This run uses the IHP SG13G2 PDK with a modified .lib file. The gates' delay, capacitance and power values were changed, so the results differ from those of the original IHP SG13G2. The other PDK files (.lef, .gds, wire RC) are unchanged.

[config.mk]
export PLATFORM = ihp-sg13g2
export DESIGN_NAME = iiitb_lfsr_mon
export DESIGN_NICKNAME = d
export VERILOG_FILES = /design/src/rtl/iiitb_lfsr_mon.sv
export SDC_FILE = /design/constraint.sdc
export NUM_CORES = 1
export LEC_CHECK = 0
export BUFFER_PORTS_ARGS = -buffer_cell sg13g2_buf_2
export CAP_MARGIN = 20
export CORE_MARGIN = 20
export CORE_UTILIZATION = 50
export CTS_CLUSTER_SIZE = 4
export DETAILED_ROUTE_END_ITERATION = 10
export LIB_FILES = /design/modified/sg13g2_stdcell_typ_1p20V_25C.lib
export PLACE_DENSITY = 0.79
export SLEW_MARGIN = 20
export SYNTH_ARGS = -nofsm -noshare
export SYNTH_HDL_FRONTEND = slang
export SYNTH_SLANG_ARGS = --single-unit
[constraint.sdc]
create_clock -name clk -period 4.53 [get_ports clk]
set_input_delay 0.453 -clock clk [delete_from_list [all_inputs] [get_ports clk]]
set_output_delay 0.453 -clock clk [all_outputs]
set_load 0.03 [all_outputs]
[src/rtl/iiitb_lfsr_mon.sv]
// Monitor for the serial output of a 4-bit LFSR.
// Two independent parts share the sampled bit stream:
//   * a deserializer that packs every WORD_W sampled bits into a word
//     (first-received bit ends up as the MSB) and counts its ones;
//   * a measurement FSM that captures the first 4 bits after start as a
//     reference pattern and counts bits until the sliding 4-bit window
//     repeats it, flagging stuck streams and runaway searches.
module iiitb_lfsr_mon #(
  parameter int unsigned WORD_W     = 8,
  parameter int unsigned MAX_PERIOD = 31
) (
  input  logic              clk,
  input  logic              rst,
  input  logic              start,
  input  logic              en,
  input  logic              din,
  output logic [WORD_W-1:0] word,
  output logic              word_valid,
  output logic [3:0]        word_ones,
  output logic [4:0]        period,
  output logic              period_valid,
  output logic              stuck_err,
  output logic              timeout_err,
  output logic              busy
);

  typedef enum logic [2:0] {
    S_IDLE,
    S_FILL,
    S_SEARCH,
    S_DONE,
    S_ERROR
  } state_t;

  localparam logic [3:0] LAST_BIT = 4'(WORD_W - 1);
  localparam logic [4:0] PLIMIT   = 5'(MAX_PERIOD);
  localparam logic [2:0] RUN_STUCK = 3'd5;
  localparam logic [2:0] RUN_MAX   = 3'd7;

  // ------------------------------------------------------------------
  // Deserializer
  // ------------------------------------------------------------------
  logic [WORD_W-1:0] sr_q, sr_d;
  logic [3:0]        bcnt_q;
  logic [WORD_W-1:0] word_q;
  logic [3:0]        ones_q, ones_d;
  logic              wv_q;

  // Next shift-register contents and the popcount of that candidate word.
  always_comb begin
    sr_d   = {sr_q[WORD_W-2:0], din};
    ones_d = '0;
    for (int unsigned i = 0; i < WORD_W; i++) begin
      ones_d = ones_d + 4'(sr_d[i]);
    end
  end

  // Shift on every enabled bit; publish the word on the edge that takes its last bit.
  always_ff @(posedge clk) begin
    if (rst) begin
      sr_q   <= '0;
      bcnt_q <= '0;
      word_q <= '0;
      ones_q <= '0;
      wv_q   <= 1'b0;
    end else begin
      wv_q <= 1'b0;
      if (en) begin
        sr_q <= sr_d;
        if (bcnt_q == LAST_BIT) begin
          bcnt_q <= '0;
          word_q <= sr_d;
          ones_q <= ones_d;
          wv_q   <= 1'b1;
        end else begin
          bcnt_q <= bcnt_q + 4'd1;
        end
      end
    end
  end

  // ------------------------------------------------------------------
  // Period measurement FSM
  // ------------------------------------------------------------------
  state_t     state_q;
  logic [3:0] win_q, win_d;
  logic [3:0] ref_q;
  logic [2:0] fill_q;
  logic [2:0] run_q, run_d;
  logic       last_q;
  logic [4:0] pcnt_q, pcnt_d;
  logic [4:0] period_q;
  logic       pv_q;
  logic       stuck_q;
  logic       tout_q;
  logic       busy_q;
  logic       hit_stuck;
  logic       hit_match;
  logic       hit_tout;

  // Candidate window/run/pcount values for the bit being sampled, plus
  // the three terminating conditions evaluated against them.
  always_comb begin
    win_d  = {win_q[2:0], din};
    pcnt_d = pcnt_q + 5'd1;
    if (run_q != '0 && din == last_q) begin
      run_d = (run_q == RUN_MAX) ? RUN_MAX : run_q + 3'd1;
    end else begin
      run_d = 3'd1;
    end
    hit_stuck = (run_d == RUN_STUCK);
    hit_match = (win_d == ref_q);
    hit_tout  = (pcnt_d == PLIMIT);
  end

  // Measurement FSM: start re-arms from any state; stuck beats match beats timeout.
  always_ff @(posedge clk) begin
    if (rst) begin
      state_q  <= S_IDLE;
      win_q    <= '0;
      ref_q    <= '0;
      fill_q   <= '0;
      run_q    <= '0;
      last_q   <= 1'b0;
      pcnt_q   <= '0;
      period_q <= '0;
      pv_q     <= 1'b0;
      stuck_q  <= 1'b0;
      tout_q   <= 1'b0;
      busy_q   <= 1'b0;
    end else if (start) begin
      state_q  <= S_FILL;
      win_q    <= '0;
      ref_q    <= '0;
      fill_q   <= '0;
      run_q    <= '0;
      last_q   <= 1'b0;
      pcnt_q   <= '0;
      period_q <= '0;
      pv_q     <= 1'b0;
      stuck_q  <= 1'b0;
      tout_q   <= 1'b0;
      busy_q   <= 1'b1;
    end else begin
      case (state_q)
        S_FILL: begin
          if (en) begin
            win_q  <= win_d;
            last_q <= din;
            run_q  <= run_d;
            fill_q <= fill_q + 3'd1;
            if (hit_stuck) begin
              state_q <= S_ERROR;
              stuck_q <= 1'b1;
              busy_q  <= 1'b0;
            end else if (fill_q == 3'd3) begin
              ref_q   <= win_d;
              pcnt_q  <= '0;
              state_q <= S_SEARCH;
            end
          end
        end
        S_SEARCH: begin
          if (en) begin
            win_q  <= win_d;
            last_q <= din;
            run_q  <= run_d;
            pcnt_q <= pcnt_d;
            if (hit_stuck) begin
              state_q <= S_ERROR;
              stuck_q <= 1'b1;
              busy_q  <= 1'b0;
            end else if (hit_match) begin
              state_q  <= S_DONE;
              period_q <= pcnt_d;
              pv_q     <= 1'b1;
              busy_q   <= 1'b0;
            end else if (hit_tout) begin
              state_q <= S_ERROR;
              tout_q  <= 1'b1;
              busy_q  <= 1'b0;
            end
          end
        end
        default: begin
          // IDLE, DONE and ERROR hold everything until start or rst.
        end
      endcase
    end
  end

  assign word         = word_q;
  assign word_valid   = wv_q;
  assign word_ones    = ones_q;
  assign period       = period_q;
  assign period_valid = pv_q;
  assign stuck_err    = stuck_q;
  assign timeout_err  = tout_q;
  assign busy         = busy_q;

endmodule

[ihp-sg13g2_excerpts/config.mk]
# Some lines of ihp-sg13g2/config.mk
# A value set with ?= is a default, which the design's own settings replace.
export DONT_USE_CELLS += \
sg13g2_lgcp_1 \
sg13g2_sighold \
sg13g2_slgcp_1 \
sg13g2_dfrbp_2
export CORE_MARGIN ?= 17.5
export PLACE_DENSITY ?= 0.65
export MIN_ROUTING_LAYER    ?= Metal2
export MAX_ROUTING_LAYER    ?= Metal5
[ihp-sg13g2_excerpts/tech.lef]
# Some lines of ihp-sg13g2/lef/sg13g2_tech.lef
LAYER Metal2
  TYPE ROUTING ;
  DIRECTION VERTICAL ;
  PITCH 0.48 ;
  WIDTH 0.20 ;
END Metal2
LAYER Metal3
  TYPE ROUTING ;
  DIRECTION HORIZONTAL ;
  PITCH 0.42 ;
  WIDTH 0.20 ;
END Metal3
LAYER Metal4
  TYPE ROUTING ;
  DIRECTION VERTICAL ;
  PITCH 0.48 ;
  WIDTH 0.20 ;
END Metal4
LAYER Metal5
  TYPE ROUTING ;
  DIRECTION HORIZONTAL ;
  PITCH 0.42 ;
  WIDTH 0.20 ;
END Metal5
# Some lines of ihp-sg13g2/lef/sg13g2_stdcell.lef
SITE CoreSite
  CLASS CORE ;
  SIZE 0.48 BY 3.78 ;
END CoreSite
[ihp-sg13g2_excerpts/setRC.tcl]
# Some lines of ihp-sg13g2/setRC.tcl
# kohm/um and pF/um, for estimates until the routed wires are extracted.
set_layer_rc -layer Metal2 -resistance 2.53519E-03 -capacitance 1.69121E-04
set_layer_rc -layer Metal3 -resistance 1.54329E-03 -capacitance 1.82832E-04
set_layer_rc -layer Metal4 -resistance 6.31424E-04 -capacitance 1.66454E-04
set_layer_rc -layer Metal5 -resistance 6.84051E-04 -capacitance 8.57431E-05
set_wire_rc -signal -resistance 2.07259E-03 -capacitance 1.73072E-04
set_wire_rc -clock -resistance 2.48603E-03 -capacitance 1.44812E-04
[ihp-sg13g2_excerpts/modified/cells.lib]
/* Modified .lib (not the original IHP SG13G2 values) */
/* An excerpt, not the whole library; the values are the modified ones that the flow read. It holds,
   for a selection of cell families, the type with the most total area after synthesis of run 1. It
   also covers part of the worst setup path after synthesis of run 1. Delay tables are given for
   some arcs of that path, cut to the rows and columns near its slews and loads. Of an arc's
   conditions, only those that set its delay on the path are kept. The other tables are samples, cut
   to their first index points. Everything else is left out. */
/* /design/modified/sg13g2_stdcell_typ_1p20V_25C.lib (modified) */
library (sg13g2_stdcell_typ_1p20V_25C) {
  delay_model : table_lookup;
  capacitive_load_unit (1,pf);
  leakage_power_unit : "1pW";
  time_unit : "1ns";
  voltage_unit : "1V";
  nom_voltage : 1.2;
  power_lut_template (POWER_7x7ds1) {
    variable_1 : input_transition_time;
    variable_2 : total_output_net_capacitance;
  }
  lu_table_template (TIMING_DELAY_7x7ds1) {
    variable_1 : input_net_transition;
    variable_2 : total_output_net_capacitance;
  }
  power_lut_template (passive_POWER_7x1ds1) {
    variable_1 : input_transition_time;
  }
  cell (sg13g2_a21oi_1) {
    area : 9.072;
    cell_leakage_power : 84.713;
    pin (Y) {
      direction : "output";
      function : "!((A1*A2)+B1)";
      max_capacitance : 0.3;
      internal_power () {
        related_pin : "B1";
        rise_power (POWER_7x7ds1) {
          index_1 ("0.0186, 0.0966");
          index_2 ("0.001, 0.0234");
          values ( \
            "0.00134492, 0.00161325", \
            "0.00130927, 0.00146401" \
          );
        }
      }
    }
    pin (A1) {
      direction : "input";
      capacitance : 0.0029235;
    }
    pin (A2) {
      direction : "input";
      capacitance : 0.00295801;
    }
    pin (B1) {
      direction : "input";
      capacitance : 0.00279194;
    }
  }
  cell (sg13g2_a21oi_2) {
    area : 14.5152;
    pin (Y) {
      direction : "output";
      function : "!((A1*A2)+B1)";
      max_capacitance : 0.6;
      timing () {
        related_pin : "A2";
        timing_sense : negative_unate;
        timing_type : combinational;
        cell_rise (TIMING_DELAY_7x7ds1) {
          index_1 ("0.0186, 0.0966");
          index_2 ("0.001, 0.0468");
          values ( \
            "0.0611945, 0.222868", \
            "0.0942583, 0.262627" \
          );
        }
      }
    }
    pin (A1) {
      direction : "input";
      capacitance : 0.00563865;
    }
    pin (A2) {
      direction : "input";
      capacitance : 0.00589787;
    }
    pin (B1) {
      direction : "input";
      capacitance : 0.00547091;
    }
  }
  cell (sg13g2_and2_1) {
    area : 9.072;
    cell_leakage_power : 67.4289;
    pin (X) {
      direction : "output";
      function : "(A*B)";
      max_capacitance : 0.3;
      timing () {
        related_pin : "A";
        timing_sense : positive_unate;
        timing_type : combinational;
        cell_rise (TIMING_DELAY_7x7ds1) {
          index_1 ("0.0186, 0.0966, 0.174");
          index_2 ("0.001, 0.0234, 0.039");
          values ( \
            "0.0716013, 0.145889, 0.193088", \
            "0.106366, 0.181705, 0.228822", \
            "0.12918, 0.205411, 0.252772" \
          );
        }
      }
    }
    pin (A) {
      direction : "input";
      capacitance : 0.00177979;
    }
    pin (B) {
      direction : "input";
      capacitance : 0.00177528;
    }
  }
  cell (sg13g2_buf_1) {
    area : 7.2576;
    cell_leakage_power : 65.087;
    pin (X) {
      direction : "output";
      function : "A";
      max_capacitance : 0.3;
      timing () {
        related_pin : "A";
        timing_sense : positive_unate;
        timing_type : combinational;
        cell_rise (TIMING_DELAY_7x7ds1) {
          index_1 ("0.0186, 0.0966, 0.174");
          index_2 ("0.001, 0.0234");
          values ( \
            "0.0501979, 0.116468", \
            "0.083804, 0.15072", \
            "0.104826, 0.172487" \
          );
        }
      }
    }
    pin (A) {
      direction : "input";
      capacitance : 0.00205968;
    }
  }
  cell (sg13g2_dfrbpq_1) {
    area : 48.9888;
    cell_leakage_power : 219.522;
    pin (Q) {
      direction : "output";
      function : "IQ";
      max_capacitance : 0.3;
      timing () {
        related_pin : "CLK";
        timing_sense : non_unate;
        timing_type : rising_edge;
        cell_rise (TIMING_DELAY_7x7ds1) {
          index_1 ("0.0186, 0.0966");
          index_2 ("0.001, 0.0234");
          values ( \
            "0.135991, 0.192754", \
            "0.168678, 0.225941" \
          );
        }
      }
    }
    pin (CLK) {
      direction : "input";
      capacitance : 0.00227114;
      internal_power () {
        rise_power (passive_POWER_7x1ds1) {
          index_1 ("0.0186, 0.0966");
          values ( \
            "0.00817463, 0.00788877" \
          );
        }
      }
    }
    pin (D) {
      direction : "input";
      capacitance : 0.00116409;
    }
    pin (RESET_B) {
      direction : "input";
      capacitance : 0.00417106;
    }
    ff (IQ,IQN) {
      clear : "RESET_B'";
      clocked_on : "CLK";
      next_state : "D";
    }
  }
  cell (sg13g2_inv_1) {
    area : 5.4432;
    cell_leakage_power : 44.1022;
    pin (Y) {
      direction : "output";
      function : "!(A)";
      max_capacitance : 0.3;
      timing () {
        related_pin : "A";
        timing_sense : negative_unate;
        timing_type : combinational;
        cell_rise (TIMING_DELAY_7x7ds1) {
          index_1 ("0.0186, 0.0966, 0.174");
          index_2 ("0.001, 0.0234");
          values ( \
            "0.0191252, 0.0789541", \
            "0.0370451, 0.118462", \
            "0.0459971, 0.149758" \
          );
        }
      }
    }
    pin (A) {
      direction : "input";
      capacitance : 0.00246601;
    }
  }
  cell (sg13g2_mux2_1) {
    area : 18.144;
    cell_leakage_power : 169.974;
    pin (X) {
      direction : "output";
      function : "(!S*A0)+(S*A1)";
      max_capacitance : 0.3;
      timing () {
        related_pin : "S";
        timing_sense : negative_unate;
        timing_type : combinational;
        when : "(A0 * !A1)";
        cell_fall (TIMING_DELAY_7x7ds1) {
          index_1 ("0.0966, 0.174");
          index_2 ("0.001, 0.0234");
          values ( \
            "0.165112, 0.228477", \
            "0.185535, 0.248787" \
          );
        }
      }
    }
    pin (A0) {
      direction : "input";
      capacitance : 0.00280836;
    }
    pin (A1) {
      direction : "input";
      capacitance : 0.00291346;
    }
    pin (S) {
      direction : "input";
      capacitance : 0.00510081;
    }
  }
  cell (sg13g2_nand2_1) {
    area : 7.2576;
    cell_leakage_power : 50.3723;
    pin (Y) {
      direction : "output";
      function : "!(A*B)";
      max_capacitance : 0.3;
      timing () {
        related_pin : "A";
        timing_sense : negative_unate;
        timing_type : combinational;
        cell_rise (TIMING_DELAY_7x7ds1) {
          index_1 ("0.0186, 0.0966, 0.174");
          index_2 ("0.001, 0.0234, 0.039");
          values ( \
            "0.0249898, 0.0955463, 0.143106", \
            "0.0480762, 0.142464, 0.19172", \
            "0.0595972, 0.179639, 0.234777" \
          );
        }
      }
      internal_power () {
        related_pin : "B";
        rise_power (POWER_7x7ds1) {
          index_1 ("0.0186, 0.0966");
          index_2 ("0.001, 0.0234");
          values ( \
            "0.00107416, 0.00115541", \
            "0.000990158, 0.00108045" \
          );
        }
      }
    }
    pin (A) {
      direction : "input";
      capacitance : 0.00216445;
    }
    pin (B) {
      direction : "input";
      capacitance : 0.00223359;
    }
  }
  cell (sg13g2_nor2_1) {
    area : 7.2576;
    cell_leakage_power : 44.7787;
    pin (Y) {
      direction : "output";
      function : "!(A+B)";
      max_capacitance : 0.3;
    }
    pin (A) {
      direction : "input";
      capacitance : 0.00297987;
    }
    pin (B) {
      direction : "input";
      capacitance : 0.00286068;
    }
  }
  cell (sg13g2_nor4_2) {
    area : 21.7728;
    pin (Y) {
      direction : "output";
      function : "!(A+B+C+D)";
      max_capacitance : 0.6;
      timing () {
        related_pin : "D";
        timing_sense : negative_unate;
        timing_type : combinational;
        cell_rise (TIMING_DELAY_7x7ds1) {
          index_1 ("0.0966, 0.174");
          index_2 ("0.001, 0.0468, 0.078");
          values ( \
            "0.128075, 0.540986, 0.815415", \
            "0.154527, 0.581397, 0.85556" \
          );
        }
      }
    }
    pin (A) {
      direction : "input";
      capacitance : 0.0056437;
    }
    pin (B) {
      direction : "input";
      capacitance : 0.00560282;
    }
    pin (C) {
      direction : "input";
      capacitance : 0.00555862;
    }
    pin (D) {
      direction : "input";
      capacitance : 0.00542329;
    }
  }
  cell (sg13g2_o21ai_1) {
    area : 9.072;
    cell_leakage_power : 68.3856;
    pin (Y) {
      direction : "output";
      function : "!((A1+A2)*B1)";
      max_capacitance : 0.3;
      timing () {
        related_pin : "A1";
        timing_sense : negative_unate;
        timing_type : combinational;
        cell_fall (TIMING_DELAY_7x7ds1) {
          index_1 ("0.174, 0.3294, 0.6408");
          index_2 ("0.001, 0.0234");
          values ( \
            "0.127638, 0.292943", \
            "0.158287, 0.36146", \
            "0.195381, 0.46641" \
          );
        }
      }
    }
    pin (A1) {
      direction : "input";
      capacitance : 0.00249495;
    }
    pin (A2) {
      direction : "input";
      capacitance : 0.00247204;
    }
    pin (B1) {
      direction : "input";
      capacitance : 0.00237513;
    }
  }
  cell (sg13g2_or2_1) {
    area : 9.072;
    cell_leakage_power : 51.7028;
    pin (X) {
      direction : "output";
      function : "(A+B)";
      max_capacitance : 0.3;
      timing () {
        related_pin : "A";
        timing_sense : positive_unate;
        timing_type : combinational;
        cell_rise (TIMING_DELAY_7x7ds1) {
          index_1 ("0.0186, 0.0966, 0.174");
          index_2 ("0.001, 0.0234, 0.039");
          values ( \
            "0.0845501, 0.183511, 0.248661", \
            "0.140296, 0.240042, 0.305271", \
            "0.176245, 0.277296, 0.342464" \
          );
        }
      }
    }
    pin (A) {
      direction : "input";
      capacitance : 0.00175281;
    }
    pin (B) {
      direction : "input";
      capacitance : 0.00163096;
    }
  }
  cell (sg13g2_tiehi) {
    area : 7.2576;
    cell_leakage_power : 38.3236;
    pin (L_HI) {
      direction : "output";
      function : "1";
    }
  }
  cell (sg13g2_xnor2_1) {
    area : 14.5152;
    cell_leakage_power : 157.761;
    pin (Y) {
      direction : "output";
      function : "!(A^B)";
      max_capacitance : 0.3;
    }
    pin (A) {
      direction : "input";
      capacitance : 0.00449743;
    }
    pin (B) {
      direction : "input";
      capacitance : 0.00407065;
    }
  }
  cell (sg13g2_xor2_1) {
    area : 14.5152;
    pin (X) {
      direction : "output";
      function : "(A^B)";
      max_capacitance : 0.3;
      timing () {
        related_pin : "B";
        timing_sense : positive_unate;
        timing_type : combinational;
        when : "!A";
        cell_fall (TIMING_DELAY_7x7ds1) {
          index_1 ("0.0186, 0.0966");
          index_2 ("0.001, 0.0234");
          values ( \
            "0.11416, 0.200045", \
            "0.158171, 0.246093" \
          );
        }
      }
    }
    pin (A) {
      direction : "input";
      capacitance : 0.00459622;
    }
    pin (B) {
      direction : "input";
      capacitance : 0.00410849;
    }
  }
}
# results with the modified .lib
== Use of the excerpt's cells after synthesis of run 1 ==
Instances and area
  dfrbpq_1: count 54, total area 2645.4 um2
  a21oi_1: count 43, total area 390.1 um2
  nand2_1: count 50, total area 362.9 um2
  nor2_1: count 35, total area 254.0 um2
  xnor2_1: count 13, total area 188.7 um2
  xor2_1: count 12, total area 174.2 um2
  buf_1: count 16, total area 116.1 um2
  o21ai_1: count 10, total area 90.7 um2
  nor4_2: count 4, total area 87.1 um2
  inv_1: count 14, total area 76.2 um2
  mux2_1: count 4, total area 72.6 um2
  and2_1: count 5, total area 45.4 um2
  or2_1: count 5, total area 45.4 um2
  a21oi_2: count 1, total area 14.5 um2
  tiehi: count 1, total area 7.3 um2
  other types (16): count 59, total area 627.7 um2
  total: count 326, total area 5198.2 um2

== Worst setup path after synthesis of run 1, arc by arc ==
No wires, ideal clock.
Launch
  path type: input-to-reg
  input arrival: 0.4530 ns
Arcs
  xor2_1: pins B to X, edge in and out fall to fall, slew at the input 0.0000 ns, fanout 5, output load 0.0141 pF, arc delay 0.1536 ns
  nor4_2: pins D to Y, edge in and out fall to rise, slew at the input 0.1449 ns, fanout 7, output load 0.0251 pF, arc delay 0.3664 ns
  o21ai_1: pins A1 to Y, edge in and out rise to fall, slew at the input 0.4072 ns, fanout 2, output load 0.0077 pF, arc delay 0.2332 ns
  nor2_2: pins B to Y, edge in and out fall to rise, slew at the input 0.1576 ns, fanout 3, output load 0.0098 pF, arc delay 0.1445 ns
  mux2_1: pins S to X, edge in and out rise to fall, slew at the input 0.1201 ns, fanout 1, output load 0.0058 pF, arc delay 0.1849 ns
  a21oi_2: pins A2 to Y, edge in and out fall to rise, slew at the input 0.0428 ns, fanout 1, output load 0.0012 pF, arc delay 0.0720 ns
End of the path
  arrival: 1.6076 ns
  required time: 4.4195 ns
  slack: 2.8119 ns

# results with the modified .lib
==> impl_metrics.tcl, run 1 <==
set metrics [dict create \
    cap_violations 0 \
    synth.distinct_cells 31 \
    dr.pass1.iters 4 \
    critPathMaxFanout 7 \
    port_buffers 26 \
    cts_max_path_buffers 2 \
    worstPathRequired_ps 4650 \
    vias 2321 \
    route.detailed.drc 0 \
    drv_fanout 0 \
    status "complete, no violations" \
    cts_made_buffers 9 \
    muxShareOfSynthArea 0.0140 \
    cts_tree "done" \
    clk_pin_slew_ps 50 \
    rows 26 \
    hp-class "reg2reg" \
    grt_pass1_wl_um 13600 \
    fin_util 0.599 \
    ff2ff_path_depth 6 \
    tightest_slew_ps 517 \
    routed_wirelength_um 8300 \
    synth_compound_area_frac 0.116 \
    final_cell_mix "54 x dfrbpq_1, 54 x tiehi, 50 x nand2_1, 43 x a21oi_1, 35 x nor2_1" \
    seq_area_um2 2650 \
    critical_path_arrival_ps 1980 \
    peakVddDrop_v 0.00127 \
    cts-hold-fix-buffers 0 \
    path_class "in2reg" \
    multi_input_area_um2 2340 \
    placed_cells 408 \
    antenna_found_initial 0 \
    ant_nets 0 \
    power.density_nw_per_um2 110 \
    fin_nets 424 \
    grt_overflow 0 \
    cp-end-kind "register" \
    max_stage_delay_ps 480 \
    min_period_ps 1860 \
    p_leak_nw 174 \
    synth-seq-cells 54 \
    synthSimpleGateAreaFrac 0.252 \
    yosysTopAreaCellShare 0.509 \
    rsz0062_at_grt "false" \
    ioPinCount 27 \
    clock_latency_ps 230 \
    fmax_ghz 0.539 \
    syn_inst 326 \
    drive_gt1_frac 0.105 \
    syn_area_um2 5200 \
    diodes 0 \
    area.growth.synth_to_final_pct 15.2 \
    relSlewSlack 0.794 \
    cts_setup_buffers 0 \
    synth_top_area_cell "dfrbpq_1" \
    grt_pass1_vias 2329 \
    drv_slew 0 \
    setup_tns_ps 0 \
    cts_root_buf "buf_4" \
    slowest_stage "nor4_2" \
    placed_cell_area_um2 5840 \
    drtIter0Drc 111 \
    whs_ps 272 \
    final-hold-violation-count 0 \
    yosys_warnings 1 \
    grt.total_usage 0.0593 \
    dieArea_um2 20200 \
    gp_congestion 0.473 \
    final_cell_count_no_fill 419 \
    worstSetupStartpointType "primary input" \
    grt_start_max_net_pins 9 \
    whs_path_depth 2 \
    synthXorXnorAreaFrac 0.0698 \
    fill_cells 527 \
    ctsResizeCount 0 \
    post_drt_wl_per_cell_um 19.8 \
    initial_core_util 0.520 \
    design_area_um2 5990 \
    synth_comb_area_leader "simple AND/OR/NAND/NOR gates" \
    via_per_inst 5.54 \
    cts.sinks 54 \
    synth.area.top_cells "dfrbpq_1 51%, a21oi_1 7.5%, nand2_1 7.0%" \
    die_x_um 142 \
    postSynthAreaPerCell_um2 15.9 \
    core_region_area_um2 10000 \
    cp_cell_sequence "buf_2 -> xor2_1 -> nor4_2 -> o21ai_1 -> nor2_2 -> mux2_1 -> a21oi_2" \
    finClkSkew_ps 6.63 \
    fin_crit_sh 0.410 \
    htreeDepth 3 \
    yosysSeqAreaShare 0.509 \
    die_height_um 142 \
    hpwlAfterDp_um 6420 \
    setup_viol 0 \
    tapCellCount 0 \
]
[metrics by stage]
| step | worst slack [ps] | power [mW] |
|---|---|---|
| 2_1_floorplan | 2810 | 0.514 |
| 3_3_place_gp | 2620 | 0.522 |
| 3_5_place_dp | 2480 | 0.523 |
| 4_1_cts | 2730 | 0.667 |
| 5_1_grt | 2620 | 0.688 |
| 6_report | 2670 | 0.661 |
[worst max-delay path: cells and delay by family]
family / cells / cell delay (ps)
mux: 1 / 200
xor+xnor: 1 / 200
buf+inv: 1 / 80
compound gates: 2 / 370
simple gates: 2 / 680
[where the power goes]
part           internal [mW]  switching [mW]  total, mW
logic                 0.0103          0.0247     0.0351
clock network         0.0538          0.0895      0.143
registers              0.480         0.00293      0.483
[path summary, 6_finish.rpt]
path	startpoint	slack, ps	to
max reg2reg	win_q[0]	2760	state_q[0]
max	din	2670	state_q[0]
min	timeout_err	270	timeout_err
min reg2reg	timeout_err	270	timeout_err
[kinds of logic after synthesis]
kind of cell / after synthesis
buffers and inverters: 31
other: 1
XOR/XNOR: 25
AND/OR/NAND/NOR: 149
AO/OA/AOI/OAI: 62
multiplexers: 4
flip-flops: 54
[synthesized netlist by cell type, drive strengths merged]
master  count
nor2b       6
inv        14
tiehi       1
and4        1
and3        1
a22oi       1
nand2      50
nand4       9
o21ai      10
or4         1
xnor2      13
a21o        4
nand3b      5
a21oi      44
nand3       9
a221oi      3
dfrbpq     54
nand2b     12
xor2       12
buf        17
mux2        4
and2        5
nor4        4
nor3        4
or2         5
nor2       36
or3         1
[per-layer routing]
layer	vias to the layer above	wire, um	GRT usage
Metal1	1263	-	-
Metal2	1005	4540	0.158
Metal3	53	3450	0.0875
Metal4	0	306	0.000940
Metal5	-	0	0
[state kept, by name, indices dropped and copies added (netlist names)]
name,flops
bcnt_q,4
busy,1
fill_q,3
pcnt_q,5
period,5
period_valid,1
ref_q,4
run_q,3
sr_q,7
state_q,3
stuck_err,1
timeout_err,1
win_q,3
word,8
word_ones,4
word_valid,1
[area by class of cell]
class	count	area share
flip-flops and latches	54	0.442
multi-input cells	240	0.392
tie cells	54	0.0655
repair buffers	46	0.0636
clock buffers	11	0.0248
inverters	14	0.0127
(Power assumes the default switching activity.)
==> run 2, diff against run 1 <==
==> constraint.sdc (replaced) <==
create_clock -name clk -period 1.8 [get_ports clk]
set_input_delay 0.18 -clock clk [delete_from_list [all_inputs] [get_ports clk]]
set_output_delay 0.18 -clock clk [all_outputs]
set_load 0.03 [all_outputs]
# results with the modified .lib
==> run 2 against run 1 <==
Against the previous run: sequential share of layout area down 0.32 points; register-to-register slack got worse by 2600 ps; wire length up 0.13%; non-clock buffer count grew 6; clock-buffer cell count stayed put; sequential cell count stayed put; first-iteration DRC count up 3.6%; largest power group unchanged.
==> impl_metrics.tcl, run 2 (same netlist as run 1, synthesis figures left out) <==
set metrics [dict create \
    power.switching_mw 0.298 \
    cap_violations 0 \
    grt.total_usage 0.0592 \
    drive_gt1_frac 0.104 \
    antenna_found_initial 0 \
    ctsResizeCount 0 \
    final-hold-violation-count 0 \
    fmax_ghz 0.629 \
    min_period_ps 1590 \
    cts_tree "done" \
    gp_congestion 0.471 \
    die_height_um 142 \
    fill_cells 562 \
    clock_latency_ps 230 \
    port_buffers 26 \
    dieArea_um2 20200 \
    routed_wirelength_um 8310 \
    diodes 0 \
    cts_made_buffers 9 \
    worstPathRequired_ps 1920 \
    hpwlAfterDp_um 6500 \
    cp_cell_sequence "xor2_1 -> nor4_2 -> o21ai_1 -> nor2_2 -> mux2_1 -> a21oi_2" \
    relSlewSlack 0.795 \
    comb_power_share 0.054 \
    via_per_inst 5.48 \
    cts_max_path_buffers 2 \
    setup_tns_ps 0 \
    dr.pass1.iters 4 \
    post_drt_wl_per_cell_um 19.5 \
    clockPowerShare 0.218 \
    cts_setup_buffers 0 \
    tightest_slew_ps 514 \
    tapCellCount 0 \
    swShare 0.179 \
    initial_core_util 0.520 \
    peakVddDrop_v 0.00188 \
    p_int_mw 1.37 \
    clk_pin_slew_ps 50 \
    die_x_um 142 \
    fin_crit_sh 0.884 \
    slowest_stage "nor4_2" \
    rows 26 \
    max_stage_delay_ps 360 \
    grt_pass1_vias 2342 \
    core_region_area_um2 10000 \
    grt_start_max_net_pins 9 \
    placed_cell_area_um2 5880 \
    whs_path_depth 2 \
    path_class "reg2reg" \
    fin_nets 430 \
    status "complete, no violations" \
    pre_cts_slack_ps 160 \
    finClkSkew_ps 5.69 \
    drv_slew 0 \
    cts.sinks 54 \
    area.growth.synth_to_final_pct 16.0 \
    seqPwrFrac 0.729 \
    cts_root_buf "buf_4" \
    p_leak_nw 168 \
    drv_fanout 0 \
    ant_nets 0 \
    drtIter0Drc 115 \
    design_area_um2 6030 \
    grt_overflow 0 \
    ff2ff_path_depth 6 \
    cts-hold-fix-buffers 0 \
    reg2reg_setup_slack_ps 210 \
    setup_viol 0 \
    cp-end-kind "register" \
    largest_reg_flops 8 \
    critPathMaxFanout 5 \
    critical_path_arrival_ps 1720 \
    ioPinCount 27 \
    grt_pass1_wl_um 13600 \
    rsz0062_at_grt "false" \
    hp-class "in2reg" \
    worstSetupStartpointType "register" \
    power.density_nw_per_um2 276 \
    route.detailed.drc 0 \
    vias 2328 \
    fin_ws_ps 209 \
    final_cell_mix "54 x dfrbpq_1, 54 x tiehi, 50 x nand2_1, 43 x a21oi_1, 35 x nor2_1" \
    htreeDepth 3 \
]
run 2: cell count changes in the layout (fill, tap and decap cells not counted):
cell   delta
buf_1     +6
run 2: per-layer routing:
metal	vias to the layer above	wire [um]	track usage	share of wire
Metal4	0	190	0	0.023
Metal2	1013	4640	0.157	0.56
Metal3	40	3470	0.0884	0.42
Metal5	-	0	0	0
Metal1	1275	-	-	-
run 2: final timing paths:
| check | endpoint | from |
|---|---|---|
| setup / recovery | state_q[0] | win_q[0] |
| hold / removal | word[1] | rst |
| setup reg to reg | state_q[0] | win_q[0] |
| hold reg to reg | period_valid | period_valid |
run 2: final cells by class:
cell class                      count  area [um2]  area share
Multi-Input combinational cell    240        2340       0.389
Tie cell                           54         392      0.0650
Sequential cell                    54        2650       0.439
Inverter                           14        76.2      0.0126
Clock buffer                       11         149      0.0247
Timing Repair Buffer               52         425      0.0704
run 2: power groups by stage:
stage          Clock [mW]  Combinational, mW  Sequential, mW
2_1_floorplan           0             0.0626            1.23
3_3_place_gp            0             0.0852            1.23
3_5_place_dp            0             0.0875            1.23
4_1_cts             0.381             0.0878            1.21
5_1_grt             0.424              0.102            1.21
6_report            0.363             0.0894            1.21
run 2: critical path, delay by kind of cell, from the launching register on:
kind             cells  cell delay (ps)
AND/OR/NAND/NOR      2              540
AO/OA/AOI/OAI        2              340
flip-flops           1              200
multiplexers         1              200
XOR/XNOR             1              220
run 2: per-stage QoR:
| stage | total power [mW] | util | std cells | hold WS [ps] |
|---|---|---|---|---|
| after floorplan | 1.29 | - | 379 | 267 |
| after global placement | 1.32 | 0.588 | 414 | 255 |
| after detailed placement | 1.32 | 0.588 | 414 | 259 |
| after CTS | 1.68 | 0.603 | 425 | 133 |
| after global routing | 1.74 | 0.603 | 425 | 128 |
| final | 1.67 | 0.603 | 425 | 139 |
